File: config.mk
export PLATFORM = ihp-sg13g2
export DESIGN_NAME = dlx_mem_arbiter
export DESIGN_NICKNAME = d
export VERILOG_FILES = /design/src/rtl/dlx_global_pkg.sv /design/src/rtl/dlx_rr_arb2.sv /design/src/rtl/dlx_mem_arbiter.sv
export SDC_FILE = /design/constraint.sdc
export NUM_CORES = 1
export LEC_CHECK = 0
export BUFFER_PORTS_ARGS = -buffer_cell sg13g2_buf_4
export CAP_MARGIN = 30
export CORE_ASPECT_RATIO = 0.7
export CORE_MARGIN = 25
export CORE_UTILIZATION = 45
export CTS_BUF_LIST = sg13g2_buf_16
export CTS_CLUSTER_SIZE = 5
export DETAILED_ROUTE_END_ITERATION = 7
export PLACE_DENSITY = 0.74
export SLEW_MARGIN = 20
export SYNTH_ARGS = -nofsm -noshare
export SYNTH_HDL_FRONTEND = slang
export SYNTH_SLANG_ARGS = --single-unit
export TNS_END_PERCENT = 30
File: constraint.sdc
create_clock -name clk -period 2.9 [get_ports clk]
set_input_delay 0.58 -clock clk [delete_from_list [all_inputs] [get_ports clk]]
set_output_delay 0.58 -clock clk [all_outputs]
set_load 0.03 [all_outputs]
File: src/rtl/dlx_global_pkg.sv
// Shared constants and types for the DLX memory-side blocks.
package dlx_global_pkg;

  localparam int unsigned MEM_WIDTH    = 32;
  localparam int unsigned bw_cacheline = 128;
  localparam int unsigned LINE_WORDS   = bw_cacheline / MEM_WIDTH;
  localparam int unsigned CNT_W        = 2;
  localparam int unsigned ADDR_W       = 32;
  localparam int unsigned OFFS_W       = 4;
  localparam int unsigned BASE_W       = ADDR_W - OFFS_W;

  // Requester indices into the arbiter request/grant vectors.
  localparam int unsigned REQ_IC = 0;
  localparam int unsigned REQ_DC = 1;

  typedef enum logic [1:0] {
    IDLE     = 2'd0,
    IC_BURST = 2'd1,
    DC_BURST = 2'd2
  } arb_state_e;

endpackage

File: src/rtl/dlx_rr_arb2.sv
// Two-way round-robin pick: a lone request wins, a tie goes to the side not last served.
module dlx_rr_arb2
  import dlx_global_pkg::*;
(
  input  logic [1:0] req,
  input  logic       last_dc,
  output logic [1:0] gnt_c
);

  // One-hot grant; bit REQ_IC = I-cache, bit REQ_DC = D-cache.
  always_comb begin
    gnt_c = 2'b00;
    if (req[REQ_IC] && req[REQ_DC]) begin
      gnt_c[REQ_DC] = ~last_dc;
      gnt_c[REQ_IC] = last_dc;
    end else begin
      gnt_c = req;
    end
  end

endmodule

File: src/rtl/dlx_mem_arbiter.sv
// Arbitrates I-cache and D-cache line bursts onto a single-word main-memory port.
module dlx_mem_arbiter
  import dlx_global_pkg::*;
#(
  parameter int unsigned WORD_W = MEM_WIDTH,
  parameter int unsigned LINE_W = bw_cacheline
) (
  input  logic              clk,
  input  logic              rst_n,
  input  logic              ic_req,
  input  logic [31:0]       ic_addr,
  output logic              ic_rvalid,
  output logic [WORD_W-1:0] ic_rdata,
  output logic [1:0]        ic_widx,
  output logic              ic_done,
  input  logic              dc_req,
  input  logic              dc_we,
  input  logic [31:0]       dc_addr,
  input  logic [LINE_W-1:0] dc_wdata,
  output logic              dc_rvalid,
  output logic [WORD_W-1:0] dc_rdata,
  output logic [1:0]        dc_widx,
  output logic              dc_done,
  output logic              mem_req,
  output logic              mem_we,
  output logic [31:0]       mem_addr,
  output logic [WORD_W-1:0] mem_wdata,
  input  logic [WORD_W-1:0] mem_rdata,
  input  logic              mem_ack
);

  localparam logic [CNT_W-1:0] LAST_WORD = CNT_W'(LINE_WORDS - 1);

  arb_state_e        state_q, state_n;
  logic [CNT_W-1:0]  cnt_q, cnt_n;
  logic [BASE_W-1:0] base_q, base_n;
  logic              we_q, we_n;
  logic [LINE_W-1:0] line_q, line_n;
  logic              last_dc_q, last_dc_n;
  logic              burst_end;
  logic [1:0]        gnt;

  logic              mem_req_d, mem_we_d;
  logic [31:0]       mem_addr_d;
  logic [WORD_W-1:0] mem_wdata_d;
  logic              ic_rvalid_d, ic_done_d, dc_rvalid_d, dc_done_d;
  logic [WORD_W-1:0] ic_rdata_d, dc_rdata_d;
  logic [1:0]        ic_widx_d, dc_widx_d;

  // Line offset bits are dropped: bursts always start at the line base.
  logic unused_offs;
  assign unused_offs = ^{ic_addr[OFFS_W-1:0], dc_addr[OFFS_W-1:0]};

  dlx_rr_arb2 u_rr_arb2 (
    .req     ({dc_req, ic_req}),
    .last_dc (last_dc_q),
    .gnt_c   (gnt)
  );

  // State register with grant latch, word counter and last-served flag.
  always_ff @(posedge clk or negedge rst_n) begin
    if (!rst_n) begin
      state_q   <= IDLE;
      cnt_q     <= '0;
      base_q    <= '0;
      we_q      <= 1'b0;
      line_q    <= '0;
      last_dc_q <= 1'b0;
    end else begin
      state_q   <= state_n;
      cnt_q     <= cnt_n;
      base_q    <= base_n;
      we_q      <= we_n;
      line_q    <= line_n;
      last_dc_q <= last_dc_n;
    end
  end

  // Next state: grant only from IDLE, advance on each ack, leave after the last word.
  always_comb begin
    state_n   = state_q;
    cnt_n     = cnt_q;
    base_n    = base_q;
    we_n      = we_q;
    line_n    = line_q;
    last_dc_n = last_dc_q;
    burst_end = 1'b0;
    case (state_q)
      IDLE: begin
        cnt_n = '0;
        if (gnt[REQ_DC]) begin
          state_n = DC_BURST;
          base_n  = dc_addr[ADDR_W-1:OFFS_W];
          we_n    = dc_we;
          line_n  = dc_wdata;
        end else if (gnt[REQ_IC]) begin
          state_n = IC_BURST;
          base_n  = ic_addr[ADDR_W-1:OFFS_W];
          we_n    = 1'b0;
          line_n  = '0;
        end
      end
      IC_BURST, DC_BURST: begin
        if (mem_ack) begin
          cnt_n = cnt_q + CNT_W'(1);
          if (cnt_q == LAST_WORD) begin
            burst_end = 1'b1;
            state_n   = IDLE;
            last_dc_n = (state_q == DC_BURST);
          end
        end
      end
      default: state_n = IDLE;
    endcase
  end

  // Output next values, derived from next state so the memory port tracks cnt without a bubble.
  always_comb begin
    mem_req_d   = (state_n != IDLE);
    mem_we_d    = (state_n == DC_BURST) && we_n;
    mem_addr_d  = mem_req_d ? {base_n, cnt_n, 2'b00} : 32'h0;
    mem_wdata_d = '0;
    for (int w = 0; w < int'(LINE_WORDS); w++) begin
      if (mem_we_d && (cnt_n == CNT_W'(w))) begin
        mem_wdata_d = line_n[w*WORD_W +: WORD_W];
      end
    end
    ic_rvalid_d = mem_ack && (state_q == IC_BURST);
    ic_rdata_d  = ic_rvalid_d ? mem_rdata : '0;
    ic_widx_d   = ic_rvalid_d ? cnt_q : '0;
    ic_done_d   = burst_end && (state_q == IC_BURST);
    dc_rvalid_d = mem_ack && (state_q == DC_BURST) && !we_q;
    dc_rdata_d  = dc_rvalid_d ? mem_rdata : '0;
    dc_widx_d   = dc_rvalid_d ? cnt_q : '0;
    dc_done_d   = burst_end && (state_q == DC_BURST);
  end

  // Output registers; reset clears every output at once, aborting any burst.
  always_ff @(posedge clk or negedge rst_n) begin
    if (!rst_n) begin
      mem_req   <= 1'b0;
      mem_we    <= 1'b0;
      mem_addr  <= '0;
      mem_wdata <= '0;
      ic_rvalid <= 1'b0;
      ic_rdata  <= '0;
      ic_widx   <= '0;
      ic_done   <= 1'b0;
      dc_rvalid <= 1'b0;
      dc_rdata  <= '0;
      dc_widx   <= '0;
      dc_done   <= 1'b0;
    end else begin
      mem_req   <= mem_req_d;
      mem_we    <= mem_we_d;
      mem_addr  <= mem_addr_d;
      mem_wdata <= mem_wdata_d;
      ic_rvalid <= ic_rvalid_d;
      ic_rdata  <= ic_rdata_d;
      ic_widx   <= ic_widx_d;
      ic_done   <= ic_done_d;
      dc_rvalid <= dc_rvalid_d;
      dc_rdata  <= dc_rdata_d;
      dc_widx   <= dc_widx_d;
      dc_done   <= dc_done_d;
    end
  end

endmodule

File: ihp-sg13g2_excerpts/config.mk
# From ihp-sg13g2/config.mk (excerpt)
# A value set with ?= is a default, which the design's own settings replace.
export DONT_USE_CELLS += \
sg13g2_lgcp_1 \
sg13g2_sighold \
sg13g2_slgcp_1 \
sg13g2_dfrbp_2
export CORE_MARGIN ?= 17.5
export PLACE_DENSITY ?= 0.65
export MIN_ROUTING_LAYER    ?= Metal2
export MAX_ROUTING_LAYER    ?= Metal5
File: ihp-sg13g2_excerpts/tech.lef
# From ihp-sg13g2/lef/sg13g2_tech.lef (excerpt)
LAYER Metal2
  TYPE ROUTING ;
  DIRECTION VERTICAL ;
  PITCH 0.48 ;
  WIDTH 0.20 ;
END Metal2
LAYER Metal3
  TYPE ROUTING ;
  DIRECTION HORIZONTAL ;
  PITCH 0.42 ;
  WIDTH 0.20 ;
END Metal3
LAYER Metal4
  TYPE ROUTING ;
  DIRECTION VERTICAL ;
  PITCH 0.48 ;
  WIDTH 0.20 ;
END Metal4
LAYER Metal5
  TYPE ROUTING ;
  DIRECTION HORIZONTAL ;
  PITCH 0.42 ;
  WIDTH 0.20 ;
END Metal5
# From ihp-sg13g2/lef/sg13g2_stdcell.lef (excerpt)
SITE CoreSite
  CLASS CORE ;
  SIZE 0.48 BY 3.78 ;
END CoreSite
File: ihp-sg13g2_excerpts/setRC.tcl
# From ihp-sg13g2/setRC.tcl (excerpt)
# kohm/um and pF/um, for estimates until the routed wires are extracted.
set_layer_rc -layer Metal2 -resistance 2.53519E-03 -capacitance 1.69121E-04
set_layer_rc -layer Metal3 -resistance 1.54329E-03 -capacitance 1.82832E-04
set_layer_rc -layer Metal4 -resistance 6.31424E-04 -capacitance 1.66454E-04
set_layer_rc -layer Metal5 -resistance 6.84051E-04 -capacitance 8.57431E-05
set_wire_rc -signal -resistance 2.07259E-03 -capacitance 1.73072E-04
set_wire_rc -clock -resistance 2.48603E-03 -capacitance 1.44812E-04
File: ihp-sg13g2_excerpts/cells.lib
/* Parts of the Liberty data used for synthesis and timing (excerpt, values as in the source).
   Cells: for some kinds of gate, the type with the most instances after synthesis of the first run.
   It also covers part of the worst setup path after synthesis of the first run. Delay tables are
   given for some arcs of that path, cut to the rows and columns near its slews and loads. Of an
   arc's conditions, only those that set its delay on the path are kept. Further tables are
   examples, with their first few index points only. Everything else is left out. */
/* ihp-sg13g2/lib/sg13g2_stdcell_typ_1p20V_25C.lib */
library (sg13g2_stdcell_typ_1p20V_25C) {
  delay_model : table_lookup;
  capacitive_load_unit (1,pf);
  leakage_power_unit : "1pW";
  time_unit : "1ns";
  voltage_unit : "1V";
  input_threshold_pct_fall : 50;
  input_threshold_pct_rise : 50;
  nom_temperature : 25;
  nom_voltage : 1.2;
  output_threshold_pct_fall : 50;
  output_threshold_pct_rise : 50;
  slew_lower_threshold_pct_fall : 20;
  slew_lower_threshold_pct_rise : 20;
  slew_upper_threshold_pct_fall : 80;
  slew_upper_threshold_pct_rise : 80;
  operating_conditions (sg13g2_stdcell_typ_1p20V_25C) {
    process : 1;
    temperature : 25;
    voltage : 1.2;
  }
  power_lut_template (POWER_7x7ds1) {
    variable_1 : input_transition_time;
    variable_2 : total_output_net_capacitance;
  }
  lu_table_template (TIMING_DELAY_7x7ds1) {
    variable_1 : input_net_transition;
    variable_2 : total_output_net_capacitance;
  }
  power_lut_template (passive_POWER_7x1ds1) {
    variable_1 : input_transition_time;
  }
  cell (sg13g2_a22oi_1) {
    area : 10.8486;
    cell_leakage_power : 138.865;
    pin (Y) {
      direction : "output";
      function : "!((A1*A2)+(B1*B2))";
      timing () {
        related_pin : "A2";
        timing_sense : negative_unate;
        timing_type : combinational;
        when : "(A1 * B1)";
        cell_rise (TIMING_DELAY_7x7ds1) {
          index_1 ("0.0186, 0.0966");
          index_2 ("0.001, 0.0234, 0.039");
          values ( \
            "0.0613914, 0.19217, 0.281642", \
            "0.0914372, 0.225951, 0.315976" \
          );
        }
      }
    }
    pin (A1) {
      direction : "input";
      capacitance : 0.00310361;
      rise_capacitance : 0.00308057;
      fall_capacitance : 0.00312665;
    }
    pin (A2) {
      direction : "input";
      capacitance : 0.00309569;
      rise_capacitance : 0.00314706;
      fall_capacitance : 0.00304433;
    }
    pin (B1) {
      direction : "input";
      capacitance : 0.00303787;
      rise_capacitance : 0.00317505;
      fall_capacitance : 0.0029007;
    }
    pin (B2) {
      direction : "input";
      capacitance : 0.00301539;
      rise_capacitance : 0.00307879;
      fall_capacitance : 0.002952;
    }
  }
  cell (sg13g2_buf_2) {
    area : 9.072;
    pin (X) {
      direction : "output";
      function : "A";
      timing () {
        related_pin : "A";
        timing_sense : positive_unate;
        timing_type : combinational;
        cell_fall (TIMING_DELAY_7x7ds1) {
          index_1 ("0.0186, 0.0966, 0.174");
          index_2 ("0.001, 0.0468, 0.078");
          values ( \
            "0.0610477, 0.122568, 0.157706", \
            "0.0973287, 0.160149, 0.195372", \
            "0.121182, 0.185907, 0.221283" \
          );
        }
      }
    }
    pin (A) {
      direction : "input";
      capacitance : 0.00261926;
      rise_capacitance : 0.002663;
      fall_capacitance : 0.00257552;
    }
  }
  cell (sg13g2_dfrbpq_1) {
    area : 48.9888;
    cell_leakage_power : 510.516;
    pin (Q) {
      direction : "output";
      function : "IQ";
    }
    pin (CLK) {
      direction : "input";
      capacitance : 0.00276968;
      rise_capacitance : 0.00296935;
      fall_capacitance : 0.00253673;
      internal_power () {
        rise_power (passive_POWER_7x1ds1) {
          index_1 ("0.0186, 0.0966");
          values ( \
            "0.0110468, 0.0106605" \
          );
        }
      }
    }
    pin (D) {
      direction : "input";
      capacitance : 0.00141962;
      rise_capacitance : 0.00140953;
      fall_capacitance : 0.00142972;
    }
    pin (RESET_B) {
      direction : "input";
      capacitance : 0.00508666;
      rise_capacitance : 0.00509659;
      fall_capacitance : 0.00507838;
    }
    ff (IQ,IQN) {
      clear : "RESET_B'";
      clocked_on : "CLK";
      next_state : "D";
    }
  }
  cell (sg13g2_inv_1) {
    area : 5.4432;
    cell_leakage_power : 63.0032;
    pin (Y) {
      direction : "output";
      function : "!(A)";
    }
    pin (A) {
      direction : "input";
      capacitance : 0.00286745;
      rise_capacitance : 0.0029192;
      fall_capacitance : 0.00281571;
    }
  }
  cell (sg13g2_mux2_1) {
    area : 18.144;
    pin (X) {
      direction : "output";
      function : "(!S*A0)+(S*A1)";
      timing () {
        related_pin : "S";
        timing_sense : negative_unate;
        timing_type : combinational;
        when : "(A0 * !A1)";
        cell_fall (TIMING_DELAY_7x7ds1) {
          index_1 ("0.174, 0.3294, 0.6408");
          index_2 ("0.001, 0.0234, 0.039");
          values ( \
            "0.193266, 0.259153, 0.295551", \
            "0.223782, 0.289763, 0.326061", \
            "0.268417, 0.334422, 0.370815" \
          );
        }
      }
    }
    pin (A0) {
      direction : "input";
      capacitance : 0.00278055;
      rise_capacitance : 0.00282301;
      fall_capacitance : 0.00273808;
    }
    pin (A1) {
      direction : "input";
      capacitance : 0.00288461;
      rise_capacitance : 0.0029269;
      fall_capacitance : 0.00284232;
    }
    pin (S) {
      direction : "input";
      capacitance : 0.00505031;
      rise_capacitance : 0.00509659;
      fall_capacitance : 0.00500403;
    }
  }
  cell (sg13g2_nand2_1) {
    area : 7.2576;
    pin (Y) {
      direction : "output";
      function : "!(A*B)";
      timing () {
        related_pin : "A";
        timing_sense : negative_unate;
        timing_type : combinational;
        cell_rise (TIMING_DELAY_7x7ds1) {
          index_1 ("0.0186, 0.0966");
          index_2 ("0.001, 0.0234, 0.039");
          values ( \
            "0.022718, 0.0868603, 0.130096", \
            "0.0437056, 0.129513, 0.174291" \
          );
        }
      }
    }
    pin (A) {
      direction : "input";
      capacitance : 0.00288593;
      rise_capacitance : 0.00292764;
      fall_capacitance : 0.00284422;
    }
    pin (B) {
      direction : "input";
      capacitance : 0.00297812;
      rise_capacitance : 0.00309603;
      fall_capacitance : 0.0028602;
    }
  }
  cell (sg13g2_nor2_1) {
    area : 7.2576;
    cell_leakage_power : 82.9235;
    pin (Y) {
      direction : "output";
      function : "!(A+B)";
    }
    pin (A) {
      direction : "input";
      capacitance : 0.00304068;
      rise_capacitance : 0.00301218;
      fall_capacitance : 0.00306918;
    }
    pin (B) {
      direction : "input";
      capacitance : 0.00291906;
      rise_capacitance : 0.00299277;
      fall_capacitance : 0.00284534;
    }
  }
  cell (sg13g2_o21ai_1) {
    area : 9.072;
    cell_leakage_power : 126.64;
    pin (Y) {
      direction : "output";
      function : "!((A1+A2)*B1)";
      internal_power () {
        related_pin : "B1";
        rise_power (POWER_7x7ds1) {
          index_1 ("0.0186, 0.0966");
          index_2 ("0.001, 0.0234, 0.039");
          values ( \
            "0.00172614, 0.00224959, 0.00224182", \
            "0.00156982, 0.00200902, 0.00204874" \
          );
        }
      }
    }
    pin (A1) {
      direction : "input";
      capacitance : 0.00337155;
      rise_capacitance : 0.00346418;
      fall_capacitance : 0.00327892;
    }
    pin (A2) {
      direction : "input";
      capacitance : 0.0033406;
      rise_capacitance : 0.00352754;
      fall_capacitance : 0.00315366;
    }
    pin (B1) {
      direction : "input";
      capacitance : 0.00320963;
      rise_capacitance : 0.00329962;
      fall_capacitance : 0.00311964;
    }
  }
}
* After elaboration in Yosys (flattened, before gate mapping)
Index checks and enable logic that the tools add are counted.
Word-level totals: register bits 300, latch bits 0, RAM bits 0, memory bits (read-only) 0, input port bits 230, output and inout bits 138, memories kept 0
Operators by class: add/sub/neg operators 1, $mul 0, divide/modulo/power cells 0, $lt $le $gt $ge 0, equal/unequal tests 7, shifts and indexed selects 0, multiplexer cells 29, bitwise gates (word level) 1, reductions and logical operators 17
Operator list (count):
- 2-to-1 mux 128 bit | 3
- 2-to-1 mux 32 bit | 7
- 2-to-1 mux 28 bit | 3
- 2-to-1 mux 2 bit | 8
- logical AND 1 bit | 11
- equality test 2 bit, second input constant | 5
- one-hot mux 2 bit (2 select lines) | 2
- 2-to-1 mux 1 bit | 6
- equality test 2 x 1 -> 1 bit, second input constant | 2
- logical NOT 2 bit | 2
- AND reduction 3 bit | 1
- adder 2 x 1 -> 2 bit, second input constant | 1
- nonzero test 2 bit | 1
- OR reduction 2 bit | 1
- logical NOT 1 bit | 1
- inverter 1 bit | 1

* Logic depth before layout (Yosys ltp)
Gate-level depths: netlist of the first run.
depth in word-level cells 12, depth in mapped cells 10, mapped depth without buffers 6

* By module
Synthesis of the first run repeated with hierarchy kept, for this count alone.
Unflattened totals: cell total of the unflattened synthesis 1071, area, all modules 21725.3 um^2
Modules (own cells, without submodules):
- dlx_mem_arbiter | times used 1, cells an instance 1067, area an instance 21692.6 um^2
- dlx_rr_arb2 | times used 1, cells an instance 4, area an instance 32.7 um^2

* Worst setup path after synthesis of the first run
OpenSTA, ideal clock, no wires.
path kind in2reg, from input mem_ack, to register mem_wdata[30], library setup time 0.118 ns, arrival 1.538 ns, required time 2.782 ns, path slack 1.244 ns, stages 9, buffers on the path 3, path through buf_2 -> nand2_1 -> a21oi_1 -> nor3_2 -> buf_4 -> buf_1 -> mux2_1 -> a22oi_1 -> inv_1
On the way: longest elaborated chain between the ends 9
Ends and longest elaborated chain:
- from (decl) | RTL line dlx_mem_arbiter.sv:29 | input logic mem_ack
- 2-to-1 mux 2 bit | RTL line dlx_mem_arbiter.sv:104 | if (mem_ack) begin
- one-hot mux 2 bit (2 select lines) | RTL line dlx_mem_arbiter.sv:88 | case (state_q)
- equality test 2 bit | RTL line dlx_mem_arbiter.sv:120 | mem_we_d = (state_n == DC_BURST) && we_n;
- logical AND 1 bit | RTL line dlx_mem_arbiter.sv:120
- logical AND 1 bit | RTL line dlx_mem_arbiter.sv:124 | if (mem_we_d && (cnt_n == CNT_W'(w))) begin
- 2-to-1 mux 32 bit (3 in series) | RTL line dlx_mem_arbiter.sv:124
- 2-to-1 mux 32 bit * | RTL line dlx_mem_arbiter.sv:124
- via mem_wdata_d[30] | RTL line dlx_mem_arbiter.sv:45 | logic [WORD_W-1:0] mem_wdata_d;
- to (signal assigned) | RTL line dlx_mem_arbiter.sv:157 | mem_wdata <= mem_wdata_d;
- to (decl) | RTL line dlx_mem_arbiter.sv:27 | output logic [WORD_W-1:0] mem_wdata,
The timed path passes the listed nets; every way through them passes the cells marked *. A chain may end at the register's enable or synchronous reset.

* Final worst setup path of the first run
from register state_q[1], to register mem_wdata[2]
RTL lines:
- from (decl) | RTL line dlx_mem_arbiter.sv:34 | arb_state_e state_q, state_n;
- from (signal assigned) | RTL line dlx_mem_arbiter.sv:70 | state_q <= state_n;
- logical NOT 2 bit | RTL line dlx_mem_arbiter.sv:88
- 2-to-1 mux 128 bit | RTL line dlx_mem_arbiter.sv:88
- via line_n[66] | RTL line dlx_mem_arbiter.sv:38 | logic [LINE_W-1:0] line_q, line_n;
- 2-to-1 mux 32 bit (2 in series) | RTL line dlx_mem_arbiter.sv:124
- via mem_wdata_d[2] | RTL line dlx_mem_arbiter.sv:45
The timed path passes the listed nets, and every way through them passes these cells.

* The excerpt's cells in the synthesized netlist of the first run
Instances and area:
- dfrbpq_1 | count 298, area of all instances 14598.7 um^2
- inv_1 | count 166, area of all instances 903.6 um^2
- o21ai_1 | count 126, area of all instances 1143.1 um^2
- a22oi_1 | count 99, area of all instances 1074.0 um^2
- nor2_1 | count 92, area of all instances 667.7 um^2
- mux2_1 | count 63, area of all instances 1143.1 um^2
- buf_2 | count 22, area of all instances 199.6 um^2
- nand2_1 | count 6, area of all instances 43.5 um^2
- types not in the excerpt (19) | count 215, area of all instances 2008.5 um^2
- all cells | count 1087, area of all instances 21781.8 um^2

* Slew, load and delay along the worst setup path after synthesis of the first run
OpenSTA, ideal clock, no wires.
Launch: path kind in2reg, arrival at the input port 0.5800 ns
Arc by arc:
- buf_2 | timing arc A to X, transitions fall to fall, slew at the input 0.0000 ns, output load 0.0197 pF, arc delay 0.0774 ns
- nand2_1 | timing arc A to Y, transitions fall to rise, slew at the input 0.0423 ns, output load 0.0061 pF, arc delay 0.0452 ns
- a21oi_1 | timing arc A2 to Y, transitions rise to fall, slew at the input 0.0429 ns, output load 0.0054 pF, arc delay 0.0718 ns
- nor3_2 | timing arc C to Y, transitions fall to rise, slew at the input 0.0537 ns, output load 0.0084 pF, arc delay 0.0909 ns
- buf_4 | timing arc A to X, transitions rise to rise, slew at the input 0.0935 ns, output load 0.0398 pF, arc delay 0.1430 ns
- buf_1 | timing arc A to X, transitions rise to rise, slew at the input 0.0581 ns, output load 0.0510 pF, arc delay 0.2094 ns
- mux2_1 | timing arc S to X, transitions rise to fall, slew at the input 0.2150 ns, output load 0.0030 pF, arc delay 0.2073 ns
- a22oi_1 | timing arc A2 to Y, transitions fall to rise, slew at the input 0.0358 ns, output load 0.0029 pF, arc delay 0.0793 ns
- inv_1 | timing arc A to Y, transitions rise to fall, slew at the input 0.0676 ns, output load 0.0014 pF, arc delay 0.0336 ns
End of the path: arrival 1.5379 ns, required time 2.7820 ns, path slack 1.2441 ns

==> results of run 1 <==
## per-layer routing
layer | share of wire, % | vias to the layer above
Metal5 | 0.039 | -
Metal4 | 1.4 | 4
Metal3 | 45 | 137
Metal2 | 53 | 4402
Metal1 | - | 4821
## stage by stage
stage               area, sq um  std cells  power (mW)  util (%)  hold slack (ps)
floorplan                 21800       1088        10.4         -              276
global placement          27400       1524        11.8      57.6              287
detailed placement        27400       1524        11.9      57.6              291
CTS                       31100       1606        17.5      65.3              298
global route              31100       1606        18.1      65.3              311
finish                    31100       1606        17.5      65.3              299
## worst paths after layout
path | endpoint | slack, ps
setup / recovery | mem_wdata[2] | 820
max in group asynchronous | dc_rdata[26] | 1550
hold reg to reg | line_q[42] | 300
hold / removal | line_q[42] | 300
setup reg to reg | mem_wdata[2] | 820
min in group asynchronous | line_q[43] | 690
## cell type report
cell class | count | area share (%)
Clock inverter | 1 | 0.0234
Timing Repair Buffer | 516 | 20.4
Inverter | 166 | 2.91
Sequential cell | 298 | 47.0
Tie cell | 2 | 0.0467
Multi-Input combinational cell | 542 | 17.8
Clock buffer | 81 | 11.8
## state kept, by name, indices dropped and copies added (netlist names), 28 cells and up
| name | count |
|---|---|
| line_q | 128 |
| dc_rdata | 32 |
| ic_rdata | 32 |
| mem_wdata | 32 |
| mem_addr | 30 |
| base_q | 28 |
## power by group through the flow
stage | Clock [mW] | Combinational [mW] | Sequential (mW)
6_report | 5.57 | 3.81 | 8.08
5_1_grt | 5.77 | 4.16 | 8.17
4_1_cts | 5.60 | 3.82 | 8.08
3_5_place_dp | 0 | 3.79 | 8.11
3_3_place_gp | 0 | 3.69 | 8.07
2_1_floorplan | 0 | 2.04 | 8.37
## cell families after synthesis
family	Yosys count	share of synthesized area, %
AOI/OAI and AO/OA	232	10.5
buffers and inverters	246	7.58
xor gates and xnor gates	2	0.133
muxes	63	5.25
DFF	298	67.0
other	1	0.0333
and+or+nand+nor	245	9.47
## critical path: stages, from the launching register on
cell	delay, ps
dfrbpq_1	200
buf_1	140
or2_1	240
buf_1	220
buf_1	190
buf_1	220
buf_1	240
o21ai_1	130
o21ai_1	90
mux2_1	140
a22oi_1	70
inv_1	60
## cells in the final DEF (no fill, tap or decap), drive strengths merged, types with 2 or more instances in the layout
master,instances
a21oi,5
nor3,32
nand2b,6
nor2b,29
nand2,6
inv,167
nand3,4
xnor2,2
tielo,2
dfrbpq,298
buf,597
o21ai,126
nor2,93
a22oi,99
and2,72
mux2,63
==> metrics.md, run 1 <==
| Metric | Value |
|---|---|
| CTS Buffer Depth | 3 |
| Type of the worst min-delay path | flop to flop |
| Multi-input combinational cell area | about 5500 sq um |
| P_int | 13.4 mW |
| Synth Register Bits | slightly below 300 |
| Worst Max-Slew Pin Slew | roughly 450 ps |
| Hold_sp | line_q[42] |
| Fin nets | between 1500 and 2000 |
| Proportion of netlist area held by the largest area contributor | 67.0% |
| Post-CTS Setup Repair Bufs | 0 |
| TAP cells | 0 |
| WS Path Type | flop to flop |
| Via count | 9364 |
| CTS resizes | 0 |
| Vias/cell | 5.83 |
| Place WS | between 500 and 600 ps |
| Clk Latency, worst-skew pair | roughly 300 ps |
| Metal3 WL | approximately 25000 microns |
| Max Freq | 480 MHz |
| CTS tree | done |
| Final wirelength | approximately 54000 microns |
| Sequential fraction of the synthesis area | 67.0% |
| CTS Hold Bufs | 0 |
| Metal4 Wirelength | roughly 740 microns |
| IO Port Bufs | approximately 360 |
| Gpl congestion | 0.606 |
| Drt pass-1 iters | 5 |
| Detail Placement HPWL | 42300 microns |
| Storage element area | 14600 sq um |
| Vias in the first global route | just over 10000 |
| GR peak layer | Metal2 |
| Combinational share of power | 21.8% |
| Synth Instances | 1087 |
| Setup violations, final | 0 |
| Ys Warns | 1 |
| Root Buffer | buf_16 |
| Slew HR | 82.1% |
| Net load switching power | just over 4 mW |
| Cell taking the most area after synthesis | dfrbpq_1 |
| Die W | 313 microns |
| Period utilization | 71.8% |
| Max Clock Skew | 5.73 ps |
| Ys flop type | dfrbpq_1 |
| H-tree levels | 4 |
| Clock Pin Slew Worst Setup and Hold Paths | around 20 ps |
| Largest cells by area after synthesis | dfrbpq_1 67%, mux2_1 5.2%, o21ai_1 5.2% |
| Failing checks | max-fanout violations |
| First-iteration detailed-routing DRC count | 494 |
| Post-synth top cells | 298 x dfrbpq_1, 166 x inv_1, 126 x o21ai_1 |
| Largest net degree at the start of global routing | 17 |
| Required time of the critical path | roughly 3100 ps |
| Fillers | 2092 |
| Proportion of layout cells with a drive suffix above 1 | 27.8% |
| GR Overflow Total | 0 |
| CP startpoint kind | flop |
| Synthesized cell area | 21800 sq um |
| Rows | 48 |
| Reg-to-Reg Start | state_q[1] |
| First-pass GRT wire length | 80000 microns |
| Final WS setup | 819 ps |
| Setup TNS | 0 ps |
| Critical Path End Type | flop |
| Avg WL per Cell | 33.6 microns |
| RSZ-0062 raised after global routing | false |
| Metal4 Resource Use GR | 0% |
| Reg2reg path depth | 11 |
| Sw frac | 23.1% |
| Die area | 73300 sq um |
| Max-fanout violation count | 1 |
| # IOs | 368 |
| Die Y | ~230 microns |
| Initial antenna violation count | 0 |
| Initial Util | 45.8% |
| Count leader, synth | dfrbpq_1 |
| Max-slew violations | 0 |
| GR Util Metal3 | between 15 and 20% |
| # DRC | 0 |
| Cts bufs inserted | 77 |
| Ant diodes | 0 |
| Fin. Hold Viols | 0 |
| CP startpoint | state_q[1] |
| Leak | 1350 nW |
| Peak supply drop | 7.14 mV |
| Status | complete, but fails checks |
| Seq pwr share | a little under half |
| Post-DRT Antenna Nets | 0 |
| Hold path depth | 2 |
| Max cap viols | 0 |
| Fin crit period | around 2100 ps |
| CP Max Fanout | 8 |
| Clock sinks | 298 |
| Layout area overhead | 42.6% |
| Metal2 wire length | around 29000 microns |
| Power Dens Cells | 562 nW/um^2 |
| Total Routing Usage GR | around a tenth |
| Synth Area per Inst | 20.0 sq um |
| Netlist cell types | 27 |
| Clk pwr share | a little under a third |
| Core area | ~48000 sq um |
| Worst Path Arrival | 2260 ps |
| GR Layer Usage Metal2 | 23.3% |
Power figures use the tool's default switching activity.
==> run 2, diff against run 1 <==
==> constraint.sdc (replaced) <==
create_clock -name clk -period 2 [get_ports clk]
set_input_delay 0.4 -clock clk [delete_from_list [all_inputs] [get_ports clk]]
set_output_delay 0.4 -clock clk [all_outputs]
set_load 0.03 [all_outputs]
==> run 2 against run 1 <==
Net effect:
- hold slack worse by 53 ps
- highest routed layer unchanged
- clock skew is 3.3 ps higher
- register-to-register slack worse by 540 ps
- the run still ends with max-fanout violations unresolved
- non-clock buffer count is 14 higher
- power is 45% higher
- sequential power is 45% higher
- die area stayed put
- clock-buffer cell count stayed put
- via count is 0.80% lower
==> metrics.md, run 2 (synthesis gave the netlist of run 1 again) <==
| Metric | Value |
|---|---|
| Via count | 9289 (-0.80%) |
| Post-CTS Setup Repair Bufs | 0 (unchanged) |
| Critical Path End Type | flop |
| Max-slew violations | 0 (unchanged) |
| First-pass GRT wire length | 78400 microns (-2.0%) |
| Root Buffer | buf_16 |
| Max reg flops | 128 (unchanged) |
| Die area | 73300 sq um (unchanged) |
| CTS tree | done |
| Leading cell type in the layout, fill and taps excluded | buf_4 |
| Layout area overhead | 43.6% |
| Storage element area | 14600 sq um (unchanged) |
| Max-fanout violation count | 1 (unchanged) |
| Initial Util | 45.8% (unchanged) |
| Critical Path Most Common Cell | nand2b_1 |
| GR Overflow Total | 0 (unchanged) |
| Total Routing Usage GR | 9.43% (-0.14 points) |
| Drt pass-1 iters | 4 (-1) |
| Rows | 48 (unchanged) |
| Multi-input combinational cell area | 5530 sq um (unchanged) |
| Max Clock Skew | 9.05 ps (+3.32 ps) |
| Largest net degree at the start of global routing | 17 (unchanged) |
| CTS Hold Bufs | 0 (unchanged) |
| Max cap viols | 0 (unchanged) |
| Metal4 Wirelength | 372 microns (-50%) |
| Gpl congestion | 0.603 (-0.53%) |
| Leak | 1330 nW (-1.3%) |
| Slew HR | 76.8% (-5.3 points) |
| Avg WL per Cell | 33.1 microns (-1.4%) |
| Cts bufs inserted | 77 (unchanged) |
| Fin. Hold Viols | 0 (unchanged) |
| IO Port Bufs | 357 (unchanged) |
| First-iteration detailed-routing DRC count | 438 (-11%) |
| Most frequent cells in the layout | 360 x buf_4, 298 x dfrbpq_1, 166 x inv_1 |
| Layout Cells excl Fill | 1620 (+0.87%) |
| WS Path Type | flop to flop |
| H-tree levels | 4 (unchanged) |
| Vias in the first global route | 10000 (-1.1%) |
| Period utilization | 86.3% (+14 points) |
| Proportion of layout cells with a drive suffix above 1 | 28.6% (+0.75 points) |
| Critical path buffers and inverters | 3 (-3) |
| Required time of the critical path | 2180 ps (-900 ps) |
| Fin crit period | 1730 ps (-356 ps) |
| Type of the worst min-delay path | primary input to flop |
| CTS resizes | 0 (unchanged) |
| Ant diodes | 0 (unchanged) |
| Vias/cell | 5.73 (-1.7%) |
| Detail Placement HPWL | 42200 microns (-0.35%) |
| Power Dens Cells | 811 nW/um^2 (+44%) |
| Clock sinks | 298 (unchanged) |
| Fillers | 2124 (+1.5%) |
| Max Freq | 580 MHz (+21%) |
| Die W | 313 microns (unchanged) |
| DP Area | 27600 sq um (+0.80%) |
| Initial antenna violation count | 0 (unchanged) |
| Worst Path Arrival | 1910 ps (-350 ps) |
| Status | complete, but fails checks |
| Core area | 47600 sq um (unchanged) |
| Clock Pin Slew Worst Setup and Hold Paths | 20 ps (about the same) |
| Worst Max-Slew Pin Slew | 581 ps (+132 ps) |
| Failing checks | max-fanout violations |
| TAP cells | 0 (unchanged) |
| Placed insts | 1538 (+0.92%) |
| CP startpoint kind | flop |
| Fin area | 31300 sq um (+0.71%) |
| CP Max Fanout | 8 (unchanged) |
| # DRC | 0 (unchanged) |
| CTS Buffer Depth | 3 (unchanged) |
| Die Y | 234 microns (unchanged) |
| Final wirelength | 53600 microns (-0.53%) |
| CP peak stage delay | 380 ps (+140 ps) |
| Family with the most delay on the worst path | simple AND/OR/NAND/NOR gates |
| RSZ-0062 raised after global routing | false |
| Peak supply drop | 12.1 mV (+69%) |
| Setup violations, final | 0 (unchanged) |
| Biggest register | line_q |
| # IOs | 368 (unchanged) |
| Layout Utilization | 65.8% (+0.46 points) |
| Metal2 wire length | 28600 microns (about the same) |
| CP cell instances | buf_1 > nand2b_1 > nand2b_1 > a221oi_1 > nor2b_2 > buf_4 > a22oi_1 > inv_1 |
| Clk Latency, worst-skew pair | 310 ps (about the same) |
| Metal3 WL | 24600 microns (+0.36%) |
| Fin nets | 1847 (+0.76%) |
| Post-DRT Antenna Nets | 0 (unchanged) |
| Critical Path Slowest Stage Cell | nor2b_2 |
| Setup TNS | 0 ps (unchanged) |
[run 2: cell types whose count changed in the layout (fill, tap and decap cells not counted)]
cell   previous run  this run
buf_1           154       152
buf_2             5        13
buf_4           357       360
buf_8             0         5
[run 2: final cells by class]
type | instances | share of cell area, %
inverters | 166 | 2.89
multi-input cells | 542 | 17.7
tie cells | 2 | 0.0464
clock buffers | 81 | 11.7
repair buffers | 530 | 21.0
flip-flops and latches | 298 | 46.7
clock inverters | 1 | 0.0232
[run 2: metal layers]
layer | up-vias | track usage [%] | share of wire [%]
Metal1 | 4860 | - | -
Metal2 | 4335 | 22.7 | 53
Metal3 | 92 | 15.7 | 46
Metal4 | 2 | 0 | 0.69
Metal5 | - | 0 | 0.0056
[run 2: final timing paths]
path	end	startpoint	cells past startpoint	slack, ps
min in group asynchronous	mem_wdata[6]	rst_n	2	490
max in group asynchronous	dc_rdata[26]	rst_n	4	980
min reg2reg	line_q[108]	line_q[108]	2	300
max	mem_wdata[8]	state_q[1]	8	270
min	dc_rdata[27]	mem_rdata[27]	2	250
max reg2reg	mem_wdata[8]	state_q[1]	8	270
[run 2: per-stage QoR]
step	hold WS [ps]	power, mW	setup WS [ps]
after detailed placement	292	17.3	173
after global placement	287	17.2	173
after CTS	203	25.5	244
final	246	25.4	275
after global routing	207	26.3	91.8
after floorplan	276	15.1	524
[run 2: power breakdown]
part	internal (mW)	switching (mW)
Combinational	2.53	3.05
Clock	5.86	2.21
Sequential	11.2	0.550
Total	19.6	5.81
==> run 3, diff against run 2 <==
--- a/config.mk
+++ b/config.mk
@@ -5,15 +5,16 @@
 export SDC_FILE = /design/constraint.sdc
 export NUM_CORES = 1
 export LEC_CHECK = 0
+export ABC_AREA = 1
 export BUFFER_PORTS_ARGS = -buffer_cell sg13g2_buf_4
 export CAP_MARGIN = 30
 export CORE_ASPECT_RATIO = 0.7
 export CORE_MARGIN = 25
-export CORE_UTILIZATION = 45
+export CORE_UTILIZATION = 40
 export CTS_BUF_LIST = sg13g2_buf_16
 export CTS_CLUSTER_SIZE = 5
 export DETAILED_ROUTE_END_ITERATION = 7
-export PLACE_DENSITY = 0.74
+export PLACE_DENSITY = 0.66
 export SLEW_MARGIN = 20
 export SYNTH_ARGS = -nofsm -noshare
 export SYNTH_HDL_FRONTEND = slang
==> run 3 against run 2 <==
Net effect:
- die area is 19% higher
- largest power group unchanged
- clock power is 0.5% higher
- final cell count is 13% higher
- critical endpoint is now mem_wdata[10]
- the flow still finishes with violations (max-fanout violations)
==> metrics.md, run 3 <==
| Metric | Value |
|---|---|
| Largest cells by area after synthesis | dfrbpq_1 61%, nor3_2 9.7%, nor2_1 6.8% |
| Placed insts | 1745 (+13%) |
| Core area | 58400 sq um (+23%) |
| Slew HR | 89.0% (+12 points) |
| Die area | 86900 sq um (+19%) |
| CTS tree | done |
| Failing checks | max-fanout violations |
| Compound-Gate Fraction of Synth Area | 5.04% (-5.5 points) |
| Final wirelength | 55700 microns (+3.9%) |
| Metal2 wire length | 29600 microns (+3.3%) |
| Reg-to-Reg Start | state_q[0] |
| Required time of the critical path | 2200 ps (+20 ps) |
| CTS Buffer Depth | 3 (unchanged) |
| Most frequent cells in the layout | 364 x buf_4, 298 x dfrbpq_1, 223 x nor2_1 |
| Worst r2r dst | mem_wdata[10] |
| Max Clock Skew | 19.1 ps (+10.1 ps) |
| Largest net degree at the start of global routing | 17 (unchanged) |
| XOR/XNOR Fraction of Synth Area | 0.0609% (-0.072 points) |
| Detail Placement HPWL | 44700 microns (+6.0%) |
| Critical Path End Type | flop |
| First-iteration detailed-routing DRC count | 370 (-16%) |
| Rows | 53 (+10%) |
| Leading cell type in the layout, fill and taps excluded | buf_4 |
| Ys Warns | 1 (unchanged) |
| WS Path Type | flop to flop |
| Fin crit period | 1730 ps (+5.64 ps) |
| Fin. Hold Viols | 0 (unchanged) |
| CP Max Fanout | 8 (unchanged) |
| Drt pass-1 iters | 4 (unchanged) |
| Reg2reg path depth | 10 (+2) |
| Ant diodes | 0 (unchanged) |
| Layout Utilization | 56.8% (-9.0 points) |
| Reg2Reg Setup Slack | 270 ps (about the same) |
| CTS Hold Bufs | 0 (unchanged) |
| Ys flop type | dfrbpq_1 |
| Initial Util | 40.9% (-5.0 points) |
| Gpl congestion | 0.581 (-3.6%) |
| Period utilization | 86.5% (+0.28 points) |
| # IOs | 368 (unchanged) |
| IO Port Bufs | 357 (unchanged) |
| Setup violations, final | 0 (unchanged) |
| Vias/cell | 5.28 (-7.9%) |
| Peak supply drop | 8.37 mV (-31%) |
| Via count | 9651 (+3.9%) |
| Post-DRT Antenna Nets | 0 (unchanged) |
| Critical Path Slowest Stage Cell | nand3_1 |
| Synthesized cell area | 23800 sq um (+9.5%) |
| Type of the worst min-delay path | primary input to flop |
| Place WS | 34.5 ps (-138 ps) |
| Fin area | 33100 sq um (+5.9%) |
| Synth Register Bits | 298 (unchanged) |
| Proportion of netlist area held by the largest area contributor | 61.2% (-5.8 points) |
| Worst Max-Slew Pin Slew | 276 ps (-305 ps) |
| TAP cells | 0 (unchanged) |
| Clock Pin Slew Worst Setup and Hold Paths | 20 ps (about the same) |
| Max reg flops | 128 (unchanged) |
| Post-synth top cells | 298 x dfrbpq_1, 223 x nor2_1, 174 x inv_1 |
| Clock sinks | 298 (unchanged) |
| Fin nets | 2054 (+11%) |
| DP Area | 29400 sq um (+6.7%) |
| Mux contribution to synthesized area | 0% (-5.2 points) |
| Max Freq | 578 MHz (-0.33%) |
| Hold path endpoint | dc_rdata[17] |
| Vias in the first global route | 10700 (+6.7%) |
| Synth Area per Inst | 18.7 sq um (-6.8%) |
| CP startpoint kind | flop |
| CTS resizes | 0 (unchanged) |
| Post-CTS Setup Repair Bufs | 0 (unchanged) |
| Biggest register | line_q |
| Worst Path Arrival | 1930 ps (+20 ps) |
| Hold_sp | mem_rdata[17] |
| Power Dens Cells | 764 nW/um^2 (-5.7%) |
| Root Buffer | buf_16 |
| Critical Path Most Common Cell | buf_1 |
| CP cell instances | nor2_2 > nand3_1 > inv_2 > buf_1 > buf_1 > buf_1 > a21oi_1 > nor3_2 > nor2_1 > nand2_1 |
| Critical path buffers and inverters | 4 (+1) |
| Initial antenna violation count | 0 (unchanged) |
| First-pass GRT wire length | 82900 microns (+5.7%) |
| Uppermost layer routed | Metal4 |
| Metal3 WL | 25500 microns (+3.5%) |
| Total power | 25.3 mW (-0.19%) |
| Die W | 342 microns (+9.2%) |
| Netlist cell types | 24 (-11%) |
| Count leader, synth | dfrbpq_1 |
| Leak | 1880 nW (+41%) |
| Die Y | 254 microns (+8.6%) |
| Hold path depth | 3 (+1) |
| Avg WL per Cell | 30.5 microns (-7.9%) |
| Simple-Gate Fraction of Synth Area | 24.8% (+15 points) |
| Proportion of layout cells with a drive suffix above 1 | 34.4% (+5.8 points) |
| H-tree levels | 4 (unchanged) |
| Family with the most delay on the worst path | buffers and inverters |
| Clk Latency, worst-skew pair | 320 ps (about the same) |
| Cell taking the most area after synthesis | dfrbpq_1 |
| Layout area overhead | 38.9% |
| Fin Hold WS | 243 ps (-2.70 ps) |
| Final WS setup | 269 ps (-5.65 ps) |
| CP peak stage delay | 250 ps (-130 ps) |
| Largest family of logic cells by synthesized area | simple AND/OR/NAND/NOR gates |
| Sequential fraction of the synthesis area | 61.2% (-5.8 points) |
| Max cap viols | 0 (unchanged) |
| Synth Instances | 1277 (+17%) |
| Status | complete, but fails checks |
| Metal4 Wirelength | 674 microns (+81%) |
| RSZ-0062 raised after global routing | false |
| Total Routing Usage GR | 8.41% (-1.0 points) |
| Layout Cells excl Fill | 1827 (+13%) |
| Max-slew violations | 0 (unchanged) |
| Max-fanout violation count | 1 (unchanged) |
| GR Overflow Total | 0 (unchanged) |
| Setup TNS | 0 ps (unchanged) |
| # DRC | 0 (unchanged) |
| Cts bufs inserted | 77 (unchanged) |
==> run 3: routing by layer <==
layer / vias up / track usage [%]
Metal2: 4259 / 19.9
Metal1: 5310 / -
Metal3: 82 / 14.1
Metal4: 0 / 0.141
Metal5: - / 0
==> run 3: cells by family (layout without fill, tap and decap cells) <==
family | count (synthesis) | count (layout)
AOI/OAI and AO/OA | 132 | 132
xor gates and xnor gates | 1 | 1
buffers and inverters | 256 | 805
DFF | 298 | 298
other | 1 | 2
and+or+nand+nor | 589 | 589
==> run 3: area by class of cell <==
| cell class | instances | area, sq um |
|---|---|---|
| repair buffers | 546 | 6730 |
| clock buffers | 81 | 3670 |
| inverters | 177 | 969 |
| fillers | 2973 | 25200 |
| flip-flops and latches | 298 | 14600 |
| clock inverters | 1 | 7.26 |
| multi-input cells | 722 | 7140 |
| tie cells | 2 | 14.5 |
==> run 3: worst max path at each step <==
| stage | start | endpoint | cells past startpoint |
|---|---|---|---|
| 2_1_floorplan | ic_req | mem_wdata[10] | 11 |
| 3_3_place_gp | ic_req | mem_wdata[7] | 13 |
| 3_5_place_dp | ic_req | mem_wdata[7] | 13 |
| 4_1_cts | state_q[1] | mem_wdata[7] | 12 |
| 5_1_grt | state_q[1] | mem_wdata[18] | 12 |
| 6_report | state_q[0] | mem_wdata[10] | 10 |
==> run 3: power by group <==
group	internal, mW	switching, mW
Sequential	11.1	0.331
Clock	5.86	2.24
Combinational	2.31	3.47
==> run 3: worst min-delay path: stages <==
cell,delay [ps]
buf_4,60
inv_1,40
nor2_1,30
